==> src/rtl/compositor_pkg.sv <==
// rtl/compositor_pkg.sv - shared types and constants for the beam compositor
package compositor_pkg;
   localparam int COLOR_W = 4;

   typedef logic [2:0][COLOR_W-1:0] rgb_t;

   typedef enum logic {
      IDLE,
      FLASH
   } flash_state_t;

   localparam int CH_R = 0;
   localparam int CH_G = 1;
   localparam int CH_B = 2;
endpackage

==> src/rtl/flash_fsm.sv <==
// rtl/flash_fsm.sv - frame-counted flash state machine
module flash_fsm
   import compositor_pkg::*;
#(
   parameter int FLASH_FRAMES = 8
) (
   input  logic clk,
   input  logic reset,
   input  logic frame_start_i,
   input  logic flash_req_i,
   output logic flash_active_o
);
   localparam int CNT_W = $clog2(FLASH_FRAMES + 1);
   localparam logic [CNT_W-1:0] CNT_LOAD = CNT_W'(FLASH_FRAMES);
   localparam logic [CNT_W-1:0] CNT_ONE  = CNT_W'(1);

   flash_state_t     state_q, state_d;
   logic [CNT_W-1:0] cnt_q, cnt_d;

   always_ff @(posedge clk) begin
      if (reset) begin
         state_q <= IDLE;
         cnt_q   <= '0;
      end else begin
         state_q <= state_d;
         cnt_q   <= cnt_d;
      end
   end

   // A request always reloads, so a coincident frame_start is swallowed.
   always_comb begin
      state_d = state_q;
      cnt_d   = cnt_q;
      if (flash_req_i) begin
         state_d = FLASH;
         cnt_d   = CNT_LOAD;
      end else if (state_q == FLASH && frame_start_i) begin
         if (cnt_q == CNT_ONE) begin
            state_d = IDLE;
            cnt_d   = '0;
         end else begin
            cnt_d = cnt_q - CNT_ONE;
         end
      end
   end

   assign flash_active_o = (state_q == FLASH);
endmodule

==> src/rtl/layered_beam_compositor.sv <==
// rtl/layered_beam_compositor.sv - two-stage layer/background compositor with flash; SCANLINE_EN dims odd rows
module layered_beam_compositor #(
   parameter int NUM_LAYERS   = 4,
   parameter int COLOR_W      = 4,
   parameter int X_W          = 11,
   parameter int Y_W          = 10,
   parameter int FIELD_X_MIN  = 341,
   parameter int FIELD_X_MAX  = 682,
   parameter int FLASH_FRAMES = 8
) (
   input  logic                                     clk,
   input  logic                                     reset,
   input  logic [NUM_LAYERS-1:0][2:0][COLOR_W-1:0] layer_color,
   input  logic [NUM_LAYERS-1:0]                    layer_transparency,
   input  logic [2:0][COLOR_W-1:0]                  bg_color,
   input  logic [X_W-1:0]                           beam_x,
   input  logic [Y_W-1:0]                           beam_y,
   input  logic                                     draw,
   input  logic                                     frame_start,
   input  logic                                     flash_req,
   output logic [COLOR_W-1:0]                       red,
   output logic [COLOR_W-1:0]                       green,
   output logic [COLOR_W-1:0]                       blue,
   output logic                                     draw_out,
   output logic                                     flash_active
);
   import compositor_pkg::CH_R;
   import compositor_pkg::CH_G;
   import compositor_pkg::CH_B;

   localparam logic [X_W-1:0] X_LO = X_W'(FIELD_X_MIN);
   localparam logic [X_W-1:0] X_HI = X_W'(FIELD_X_MAX);

   logic [2:0][COLOR_W-1:0] sel_q, sel_d;
   logic [2:0][COLOR_W-1:0] pix_q, pix_d;
   logic                    in_field_q, in_field_d;
   logic                    draw_q, draw_out_q;

   flash_fsm #(.FLASH_FRAMES(FLASH_FRAMES)) u_flash_fsm (
      .clk            (clk),
      .reset          (reset),
      .frame_start_i  (frame_start),
      .flash_req_i    (flash_req),
      .flash_active_o (flash_active)
   );

   // Walk from lowest priority upward so the lowest opaque index wins.
   always_comb begin
      sel_d = bg_color;
      for (int i = NUM_LAYERS - 1; i >= 0; i--) begin
         if (!layer_transparency[i]) sel_d = layer_color[i];
      end
      in_field_d = draw && (beam_x >= X_LO) && (beam_x < X_HI);
   end

`ifdef SCANLINE_EN
   logic y_odd_q;

   always_ff @(posedge clk) begin
      if (reset) y_odd_q <= 1'b0;
      else       y_odd_q <= beam_y[0];
   end
`else
   logic unused_beam_y;
   assign unused_beam_y = ^beam_y;
`endif

   always_comb begin
      pix_d = '0;
      if (draw_q && in_field_q) begin
         pix_d = flash_active ? ~sel_q : sel_q;
`ifdef SCANLINE_EN
         if (y_odd_q) begin
            for (int c = 0; c < 3; c++) pix_d[c] = pix_d[c] >> 1;
         end
`endif
      end
   end

   always_ff @(posedge clk) begin
      if (reset) begin
         sel_q      <= '0;
         in_field_q <= 1'b0;
         draw_q     <= 1'b0;
         pix_q      <= '0;
         draw_out_q <= 1'b0;
      end else begin
         sel_q      <= sel_d;
         in_field_q <= in_field_d;
         draw_q     <= draw;
         pix_q      <= pix_d;
         draw_out_q <= draw_q;
      end
   end

   assign red      = pix_q[CH_R];
   assign green    = pix_q[CH_G];
   assign blue     = pix_q[CH_B];
   assign draw_out = draw_out_q;
endmodule

==> config.mk <==
export PLATFORM = ihp-sg13g2
export DESIGN_NAME = layered_beam_compositor
export DESIGN_NICKNAME = d
export VERILOG_FILES = /design/src/rtl/compositor_pkg.sv /design/src/rtl/flash_fsm.sv /design/src/rtl/layered_beam_compositor.sv
export SDC_FILE = /design/constraint.sdc
export NUM_CORES = 1
export LEC_CHECK = 0
export BUFFER_PORTS_ARGS = -buffer_cell sg13g2_buf_4
export CORE_ASPECT_RATIO = 0.6
export CORE_MARGIN = 25
export CORE_UTILIZATION = 47
export DETAILED_ROUTE_END_ITERATION = 7
export PLACE_DENSITY_LB_ADDON = 0.15
export REMOVE_ABC_BUFFERS = 1
export SLEW_MARGIN = 20
export SYNTH_ARGS = -nofsm -noshare
export SYNTH_HDL_FRONTEND = slang
export SYNTH_HIERARCHICAL = 1
export SYNTH_SLANG_ARGS = --single-unit
export TNS_END_PERCENT = 1
==> constraint.sdc <==
create_clock -name clk -period 1.31 [get_ports clk]
set_clock_uncertainty 0.2 [all_clocks]
set_input_delay 0 -clock clk [delete_from_list [all_inputs] [get_ports clk]]
set_output_delay 0 -clock clk [all_outputs]
set_load 0.05 [all_outputs]
==> results of run 1 <==
## flip-flops by register name, indices dropped and copies added (netlist names)
signal                      count
u_flash_fsm/cnt_q               4
draw_q                          1
in_field_q                      1
draw_out                        1
u_flash_fsm/flash_active_o      1
sel_q                          12
green                           4
red                             4
blue                            4
## worst max-delay path by stage
stage,from,endpoint,slack [ns],cells after the start
floorplan,u_flash_fsm/flash_active_o,u_flash_fsm/cnt_q[2],-0.07,3
CTS,reset,u_flash_fsm/flash_active_o,0.03,6
global placement,u_flash_fsm/flash_active_o,u_flash_fsm/cnt_q[3],0.24,3
detailed placement,u_flash_fsm/flash_active_o,u_flash_fsm/cnt_q[3],0.20,3
finish,layer_color[33],sel_q[9],-0.03,6
global route,layer_transparency[0],sel_q[6],-0.07,6
## critical path: stages
cell and delay [ns]:
dlygate4sd3_1 0.38, buf_4 0.10, mux2_1 0.09, dlygate4sd3_1 0.37, a21oi_1 0.08, nor3_1 0.18
## where the power goes
group	internal (mW)	switching, mW	total (mW)
Clock	0.251	0.230	0.481
Sequential	1.36	0.0149	1.38
Combinational	0.325	0.210	0.535
Total	1.94	0.455	2.39
## cells in the final DEF (no fill, tap or decap), drive strengths merged
cell	n
mux2	24
dlygate4sd2	1
nand2b	1
a22oi	1
a21o	1
a21oi	16
buf	116
nand2	4
nor4	4
dlygate4sd3	69
dfrbpq	32
nor2b	1
and2	2
tiehi	32
o21ai	18
nand3b	2
nor2	27
nor3	13
xor2	1
xnor2	12
inv	17
or2	3
## area by class of cell
| type | count | area [um2] | share of cell area, % |
|---|---|---|---|
| clock buffers | 9 | 131 | 2.14 |
| inverters | 17 | 92.5 | 1.52 |
| multi-input cells | 130 | 1460 | 24.0 |
| flip-flops and latches | 32 | 1570 | 25.7 |
| tie cells | 32 | 232 | 3.81 |
| repair buffers | 177 | 2610 | 42.8 |
## through the flow
step	hold WS, ns	setup slack, ns	util [%]	instances
6_report	0.0174	-0.0299	93.4	397
3_5_place_dp	-0.0291	0.200	73.1	318
4_1_cts	0.00535	0.0327	92.9	398
5_1_grt	0.0211	-0.0737	93.4	397
2_1_floorplan	-0.147	-0.0733	-	211
3_3_place_gp	-0.0304	0.242	73.1	318
## per-layer routing
metal	share of wire, %	GRT usage (%)	routed length (um)	vias up
Metal3	43	15.0	6120	221
Metal1	-	-	-	1042
Metal2	43	23.1	6230	1183
Metal4	14	1.94	2030	2
Metal5	0.021	0	3	-
## logic make-up (layout without fill, tap and decap cells)
| family | Yosys count | count (layout) |
|---|---|---|
| compound gates | 36 | 36 |
| xor+xnor | 13 | 13 |
| buf+inv | 28 | 203 |
| flops | 32 | 32 |
| mux | 24 | 24 |
| other cells | 2 | 32 |
| simple gates | 57 | 57 |
## what timing repair did
item,CTS,global route
hold buffers,71,0
setup endpoints to repair,0,12
endpoints found under the hold margin,24,0
gates resized for setup,0,12
==> flow_summary_export.csv, run 1 <==
group,metric,value,unit
yosys,synth_comb_area_leader,"simple AND/OR/NAND/NOR gates",
power,fin_total_pwr,2.39,mW
drt,firstDrtPassIters,5,
finish,fillers,115,
clocking,cts-htree-levels,3,
yosys,synthTopCellsByCount,"32 x dfrbpq_1, 27 x nor2_1, 24 x mux2_1",
floorplanning,die_x,159,um
yosys,synth_cell_type_count,26,
clocking,clockRootBuffer,"buf_4",
setup_path,end_kind,"flip-flop",
status,outcome,"finished with violations",
drt,postRouteWirelength,14400,um
placement,portBuffers,93,
floorplanning,io_pins,104,
finish,diodes,0,
floorplanning,start_util,51.0,%
sta,setup_viol,3,
sta,finalCriticalPeriod,1.34,ns
setup_path,worstPathRequired,1.16,ns
drt,vias_per_cell,6.17,
setup_path,crit_arrival,1.19,ns
yosys,yosysMostFrequentCell,"dfrbpq_1",
sta,slew_viol_final,0,
worst_hold_path,hold_depth,4,
yosys,synth.yosys.seq_area_share,47.1,%
drt,ant_nets,0,
sta,rsz0062_at_grt,"true",
setup_path,path_class,"in2reg",
sta,tightest_slew,0.287,ns
clocking,cts_buffers,9,
placement,hpwl,6860,um
sta,timing.final.crit_share,102,%
worst_hold_path,hp-class,"in2reg",
yosys,avgSynthCellArea,17.4,um2
power,irDropWorstVdd,0.00504,V
yosys,synth_simple_gate_area_share,14.3,%
drt,via_count,2448,
power,p_per_area,392,nW/um2
sta,slew-limit-headroom,88.6,%
global_routing,grt_use_total,9.72,%
global_routing,grt_pass1_wl,19400,um
floorplanning,die_h,115,um
sta,drv_fanout,0,
global_routing,grt_overflow,0,
sta,setup_slack,-0.0299,ns
drt,drc_errors,0,
yosys,synth_top_area_share,47.1,%
yosys,muxShareOfSynthArea,13.1,%
drt,wire_per_inst,36.2,um
finish,drive_gt1_share,28.2,%
setup_path,rr_endpoint,"u_flash_fsm/flash_active_o",
job,maxCapViolCount,0,
sta,fmax,0.746,GHz
yosys,ys.flop_type,"dfrbpq_1",
floorplanning,placementRows,16,
worst_hold_path,holdCritStartpoint,"beam_x[0]",
yosys,yosys_warnings,4,
placement,place_area,4780,um2
sta,hold_viol,0,
clocking,cts_setup_buffers,0,
finish,syn_to_final_growth,83.1,%
setup_path,r2r-start,"u_flash_fsm/cnt_q[1]",
drt,drt_iter0_markers,380,
global_routing,antenna_found_initial,0,
yosys,ys_ff_latch,32,
clocking,cts.path.max_buffers,2,
power,p_leak,112,nW
yosys,synth_area,3330,um2
clocking,clock-sinks,32,
setup_path,cp_max_fo,1,
floorplanning,dieArea,18300,um2
worst_hold_path,worstHoldEndpoint,"in_field_q",
yosys,synthCells,192,
finish,final_nets,489,
placement,routabilityCongestion,0.599,
clocking,clkLatencyLatePin,0.22,ns
sta,fin_tns_setup,-0.0761,ns
global_routing,grt_max_degree,9,
yosys,synth_compound_gate_area_share,9.97,%
yosys,synthTopCellsByArea,"dfrbpq_1 47%, mux2_1 13%, nor2_1 5.9%, xnor2_1 5.2%, o21ai_1 4.9%",
setup_path,rrSetupSlack,0.01,ns
setup_path,startpoint_type,"input pin",
status,violations,"negative setup slack",
yosys,yosys.area_share.xor_xnor,5.66,%
global_routing,grt_pass1_vias,2446,
clocking,cts_tree,"built",
finish,final_area,6100,um2
floorplanning,tap_cells,0,
yosys,yosys.area.top_type,"dfrbpq_1",
floorplanning,core,6530,um2
clocking,clk_pin_slew,0.04,ns
setup_path,worstRegToRegCells,4,
(Power assumes the default switching activity.)
==> run 2: changes to the inputs <==
--- a/config.mk
+++ b/config.mk
@@ -5,10 +5,12 @@
 export SDC_FILE = /design/constraint.sdc
 export NUM_CORES = 1
 export LEC_CHECK = 0
+export ABC_AREA = 1
 export BUFFER_PORTS_ARGS = -buffer_cell sg13g2_buf_4
 export CORE_ASPECT_RATIO = 0.6
 export CORE_MARGIN = 25
 export CORE_UTILIZATION = 47
+export CTS_CLUSTER_SIZE = 7
 export DETAILED_ROUTE_END_ITERATION = 7
 export PLACE_DENSITY_LB_ADDON = 0.15
 export REMOVE_ABC_BUFFERS = 1
==> flow_summary_export.csv, run 2 <==
group,metric,value,unit
floorplanning,start_util,50.2,%
floorplanning,dieArea,17900,um2
clocking,cts_buffers,9,
sta,hold_viol,0,
clocking,clk_pin_slew,0.04,ns
floorplanning,die_x,157,um
drt,ant_nets,0,
finish,syn_to_final_growth,92.8,%
floorplanning,io_pins,104,
yosys,yosys_warnings,4,
sta,holdWs,0.123,ns
worst_hold_path,holdCritStartpoint,"draw_q",
drt,wire_per_inst,38.8,um
setup_path,worstRegToRegCells,5,
global_routing,grt_use_total,11.3,%
floorplanning,core,6420,um2
finish,largest-register,"sel_q",
drt,via_count,2754,
sta,slew-limit-headroom,90.8,%
drt,firstDrtPassIters,5,
finish,fin_util,96.7,%
worst_hold_path,hp-class,"reg2reg",
worst_hold_path,hold_depth,1,
yosys,synthTopCellsByCount,"40 x a21oi_1, 32 x dfrbpq_1, 27 x o21ai_1",
power,p_per_area,392,nW/um2
setup_path,rr_endpoint,"u_flash_fsm/flash_active_o",
setup_path,rrSetupSlack,0.11,ns
setup_path,cp_max_fo,1,
sta,setup_slack,-0.00254,ns
placement,dp.cells,331,
status,outcome,"finished with violations",
finish,finalNonFillerCells,422,
power,fin_total_pwr,2.44,mW
yosys,synth.yosys.seq_area_share,48.7,%
finish,diodes,0,
drt,drt_iter0_markers,464,
status,violations,"negative setup slack",
setup_path,path_class,"in2reg",
finish,final_area,6210,um2
sta,slew_viol_final,0,
floorplanning,die_h,114,um
sta,finalCriticalPeriod,1.31,ns
drt,wl_metal4,3000,um
yosys,ys.flop_type,"dfrbpq_1",
drt,postRouteWirelength,16400,um
finish,final_nets,514,
setup_path,slowest_delay,0.40,ns
finish,fillers,79,
worst_hold_path,worstHoldEndpoint,"draw_out",
setup_path,startpoint_type,"input pin",
drt,vias_per_cell,6.53,
placement,routabilityCongestion,0.549,
sta,fmax,0.762,GHz
yosys,synth_top_area_share,48.7,%
sta,fin_tns_setup,-0.00254,ns
clocking,clock-sinks,32,
global_routing,grt_pass1_vias,2601,
floorplanning,placementRows,16,
job,maxCapViolCount,0,
drt,wl_metal2,7910,um
yosys,yosys.area.top_type,"dfrbpq_1",
setup_path,cpMaxStageDelayCell,"dlygate4sd3_1",
clocking,cts-htree-levels,3,
placement,place_ws,0.341,ns
power,irDropWorstVdd,0.00464,V
clocking,clkLatencyLatePin,0.23,ns
drt,drc_errors,0,
global_routing,antenna_found_initial,0,
global_routing,grt_overflow,0,
clocking,cts_tree,"built",
finish,drive_gt1_share,28.7,%
global_routing,grt_pass1_wl,21100,um
drt,routed.top_layer,"Metal5",
setup_path,r2r-start,"u_flash_fsm/cnt_q[1]",
clocking,clockRootBuffer,"buf_4",
setup_path,critPathMostFrequentCell,"dlygate4sd3_1",
floorplanning,tap_cells,0,
clocking,cts.path.max_buffers,2,
finish,final_cell_mix,"102 x buf_4, 79 x dlygate4sd3_1, 40 x a21oi_1",
placement,hpwl,7120,um
yosys,ys_ff_latch,32,
power,p_leak,106,nW
setup_path,worstPathRequired,1.19,ns
setup_path,worstPathCellList,"dlygate4sd3_1 -> buf_4 -> nand2_1 -> a21o_1 -> dlygate4sd3_1 -> a21oi_1",
placement,place_area,4740,um2
yosys,avgSynthCellArea,15.5,um2
sta,tightest_slew,0.230,ns
placement,portBuffers,93,
finish,layout_commonest_cell,"buf_4",
setup_path,end_kind,"flip-flop",
yosys,yosysMostFrequentCell,"a21oi_1",
global_routing,grt_max_degree,9,
setup_path,crit_arrival,1.20,ns
sta,drv_fanout,0,
yosys,synthTopCellsByArea,"dfrbpq_1 49%, a21oi_1 11%, o21ai_1 7.6%, xnor2_1 5.9%, a21o_1 4.7%",
drt,wl_metal3,5440,um
yosys,synth_area,3220,um2
yosys,synth_cell_type_count,21,
sta,setup_viol,1,
finish,largest_reg_flops,12,
sta,timing.final.crit_share,100,%
yosys,synthCells,207,
## run 2: layout make-up
type,count,area (um2),area share (%)
sequential,32,1570,25.3
timing repair buffer,187,2760,44.5
clock buffer,9,131,2.10
tie,32,232,3.74
inverter,16,92.5,1.49
multi-input combinational,146,1420,22.9
## run 2: repair_timing
item,in CTS,in global routing
endpoints found under the hold margin,24,0
gates resized for setup,0,5
hold buffers,81,0
setup endpoints to repair,0,4
setup buffers,0,1
## run 2: power breakdown
| group | total [mW] | internal (mW) | switching (mW) |
|---|---|---|---|
| Combinational | 0.546 | 0.318 | 0.227 |
| Clock | 0.514 | 0.251 | 0.262 |
| Sequential | 1.38 | 1.36 | 0.0156 |
| Total | 2.44 | 1.93 | 0.505 |
## run 2: worst max path at each step
stage,slack (ns),from,endpoint,depth (start not counted)
2_1_floorplan,0.05,u_flash_fsm/flash_active_o,u_flash_fsm/cnt_q[3],7
3_3_place_gp,0.38,u_flash_fsm/flash_active_o,u_flash_fsm/cnt_q[3],7
3_5_place_dp,0.34,u_flash_fsm/flash_active_o,red[0],3
4_1_cts,0.03,u_flash_fsm/cnt_q[1],u_flash_fsm/flash_active_o,5
5_1_grt,-0.01,bg_color[10],sel_q[10],6
6_report,-0.003,bg_color[10],sel_q[10],6
## run 2: routing by layer
| layer | vias to the layer above | track usage, % |
|---|---|---|
| Metal5 | - | 0 |
| Metal2 | 1325 | 31.9 |
| Metal1 | 1108 | - |
| Metal3 | 313 | 13.1 |
| Metal4 | 8 | 3.24 |
## run 2: cell families after synthesis
logic type / Yosys count / synth area share [%]
AOI/OAI and AO/OA: 80 / 24.1
xor gates and xnor gates: 13 / 5.86
buffers and inverters: 27 / 6.99
DFF: 32 / 48.7
other: 2 / 0.451
and+or+nand+nor: 53 / 13.9
## run 2: worst max-delay path, delay by kind of cell
| kind | cells | cell delay (ns) |
|---|---|---|
| buf+inv | 3 | 0.85 |
| compound gates | 2 | 0.26 |
| simple gates | 1 | 0.08 |
==> run 3: changes to the inputs <==
--- a/config.mk
+++ b/config.mk
@@ -7,7 +7,6 @@
 export LEC_CHECK = 0
 export ABC_AREA = 1
 export BUFFER_PORTS_ARGS = -buffer_cell sg13g2_buf_4
-export CORE_ASPECT_RATIO = 0.6
 export CORE_MARGIN = 25
 export CORE_UTILIZATION = 47
 export CTS_CLUSTER_SIZE = 7
==> flow_summary_export.csv, run 3 (synthesized netlist as in run 2, its figures left out) <==
group,metric,value,unit
worst_hold_path,worstHoldEndpoint,"u_flash_fsm/flash_active_o",
drt,firstDrtPassIters,4,
global_routing,grt_max_degree,9,
setup_path,startpoint_type,"input pin",
finish,final_area,6330,um2
power,p_leak,111,nW
global_routing,grt_overflow,0,
setup_path,rrSetupSlack,0.03,ns
clocking,cts_tree,"built",
worst_hold_path,holdCritStartpoint,"reset",
sta,drv_fanout,0,
finish,largest-register,"sel_q",
global_routing,metal4_usage,1.75,%
status,violations,"negative setup slack",
sta,finalCriticalPeriod,1.32,ns
drt,ant_nets,0,
floorplanning,die_x,133,um
setup_path,worstRegToRegCells,5,
placement,place_ws,0.295,ns
placement,place_area,4740,um2
worst_hold_path,hold_depth,3,
global_routing,antenna_found_initial,0,
floorplanning,dieArea,17600,um2
finish,syn_to_final_growth,96.6,%
power,irDropWorstVdd,0.00576,V
worst_hold_path,hp-class,"in2reg",
drt,via_count,2895,
floorplanning,start_util,49.4,%
floorplanning,io_pins,104,
global_routing,gr-usage-metal3,16.2,%
sta,slew_viol_final,0,
global_routing,grt_pass1_wl,21800,um
finish,diodes,0,
global_routing,grt_pass1_vias,2634,
global_routing,grt_use_total,11.9,%
clocking,cts_buffers,9,
clocking,clk_pin_slew,0.05,ns
finish,final_nets,522,
floorplanning,core,6520,um2
floorplanning,die_h,133,um
drt,drt_iter0_markers,379,
setup_path,end_kind,"flip-flop",
placement,routabilityCongestion,0.596,
floorplanning,placementRows,21,
clocking,clockRootBuffer,"buf_4",
floorplanning,tap_cells,0,
finish,layout_commonest_cell,"buf_4",
placement,portBuffers,93,
sta,slew-limit-headroom,90.4,%
sta,setup_viol,1,
setup_path,path_class,"in2reg",
drt,vias_per_cell,6.73,
finish,drive_gt1_share,28.6,%
finish,largest_reg_flops,12,
drt,postRouteWirelength,17800,um
drt,wire_per_inst,41.5,um
power,p_per_area,393,nW/um2
placement,hpwl,6560,um
sta,hold_viol,0,
setup_path,rr_endpoint,"u_flash_fsm/cnt_q[2]",
setup_path,cp_max_fo,1,
job,maxCapViolCount,0,
global_routing,use_metal2,31.7,%
setup_path,r2r-start,"u_flash_fsm/flash_active_o",
sta,timing.final.crit_share,101,%
drt,drc_errors,0,
setup_path,worstPathRequired,1.20,ns
clocking,clkLatencyLatePin,0.22,ns
clocking,cts-htree-levels,3,
finish,final_cell_mix,"102 x buf_4, 85 x dlygate4sd3_1, 38 x a21oi_1",
sta,setup_slack,-0.00696,ns
clocking,cts.path.max_buffers,2,
global_routing,top_usage_layer,"Metal2",
clocking,clock-sinks,32,
setup_path,crit_arrival,1.20,ns
status,outcome,"finished with violations",
sta,tightest_slew,0.242,ns
sta,fmax,0.759,GHz
sta,holdWs,0.121,ns
==> run 3: changes by cell type in the layout (fill, tap and decap cells not counted) <==
cell,previous run,this run
dlygate4sd3_1,79,85
dfrbpq_2,1,2
nor2b_1,4,5
buf_1,13,15
a21oi_1,40,38
nor2b_2,3,2
a21oi_2,1,3
dfrbpq_1,31,30
==> run 3: cell type report <==
type	count	area (um2)
clock buffers	9	131
fillers	59	187
inverters	16	92.5
multi-input cells	146	1430
flip-flops and latches	32	1570
tie cells	32	232
repair buffers	195	2880
==> run 3: worst max path at each step <==
stage,end,cells after the start,startpoint
2_1_floorplan,u_flash_fsm/cnt_q[3],7,u_flash_fsm/flash_active_o
3_3_place_gp,green[2],3,u_flash_fsm/flash_active_o
3_5_place_dp,green[2],3,u_flash_fsm/flash_active_o
4_1_cts,u_flash_fsm/flash_active_o,5,u_flash_fsm/cnt_q[1]
5_1_grt,u_flash_fsm/cnt_q[2],5,u_flash_fsm/flash_active_o
6_report,sel_q[9],6,bg_color[9]
==> run 3: critical path, stage by stage <==
cell and delay [ns]:
dlygate4sd3_1 0.36, buf_4 0.10, nand2_1 0.08, dlygate4sd3_1 0.41
a21o_1 0.15, a21oi_1 0.11
==> run 3: where the power goes <==
group          switching (mW)  internal [mW]  total [mW]
logic                   0.244          0.330       0.574
clock network           0.277          0.252       0.529
registers              0.0205           1.36        1.38
total                   0.542           1.94        2.48
==> run 3: metrics by stage <==
| stage | total power, mW | util (%) | TNS [ns] | std cells |
|---|---|---|---|---|
| 5_1_grt | 2.53 | 97.1 | -0.0654 | 430 |
| 3_5_place_dp | 1.68 | 72.8 | 0 | 331 |
| 3_3_place_gp | 1.68 | 72.8 | 0 | 331 |
| 6_report | 2.48 | 97.1 | -0.00696 | 430 |
| 2_1_floorplan | 1.51 | - | 0 | 226 |
| 4_1_cts | 2.31 | 96.8 | 0 | 428 |
==> run 3: repair_timing <==
item                       in CTS  in global routing
hold endpoints to repair       32                  0
setup buffers                   0                  3
setup endpoints to repair       0                  5
resized for setup               0                  7
hold buffers                   88                  0
==> run 3: layer usage <==
metal | vias to the layer above | wire length, um
Metal5 | - | 46
Metal4 | 12 | 3710
Metal3 | 409 | 6750
Metal2 | 1351 | 7330
Metal1 | 1123 | -
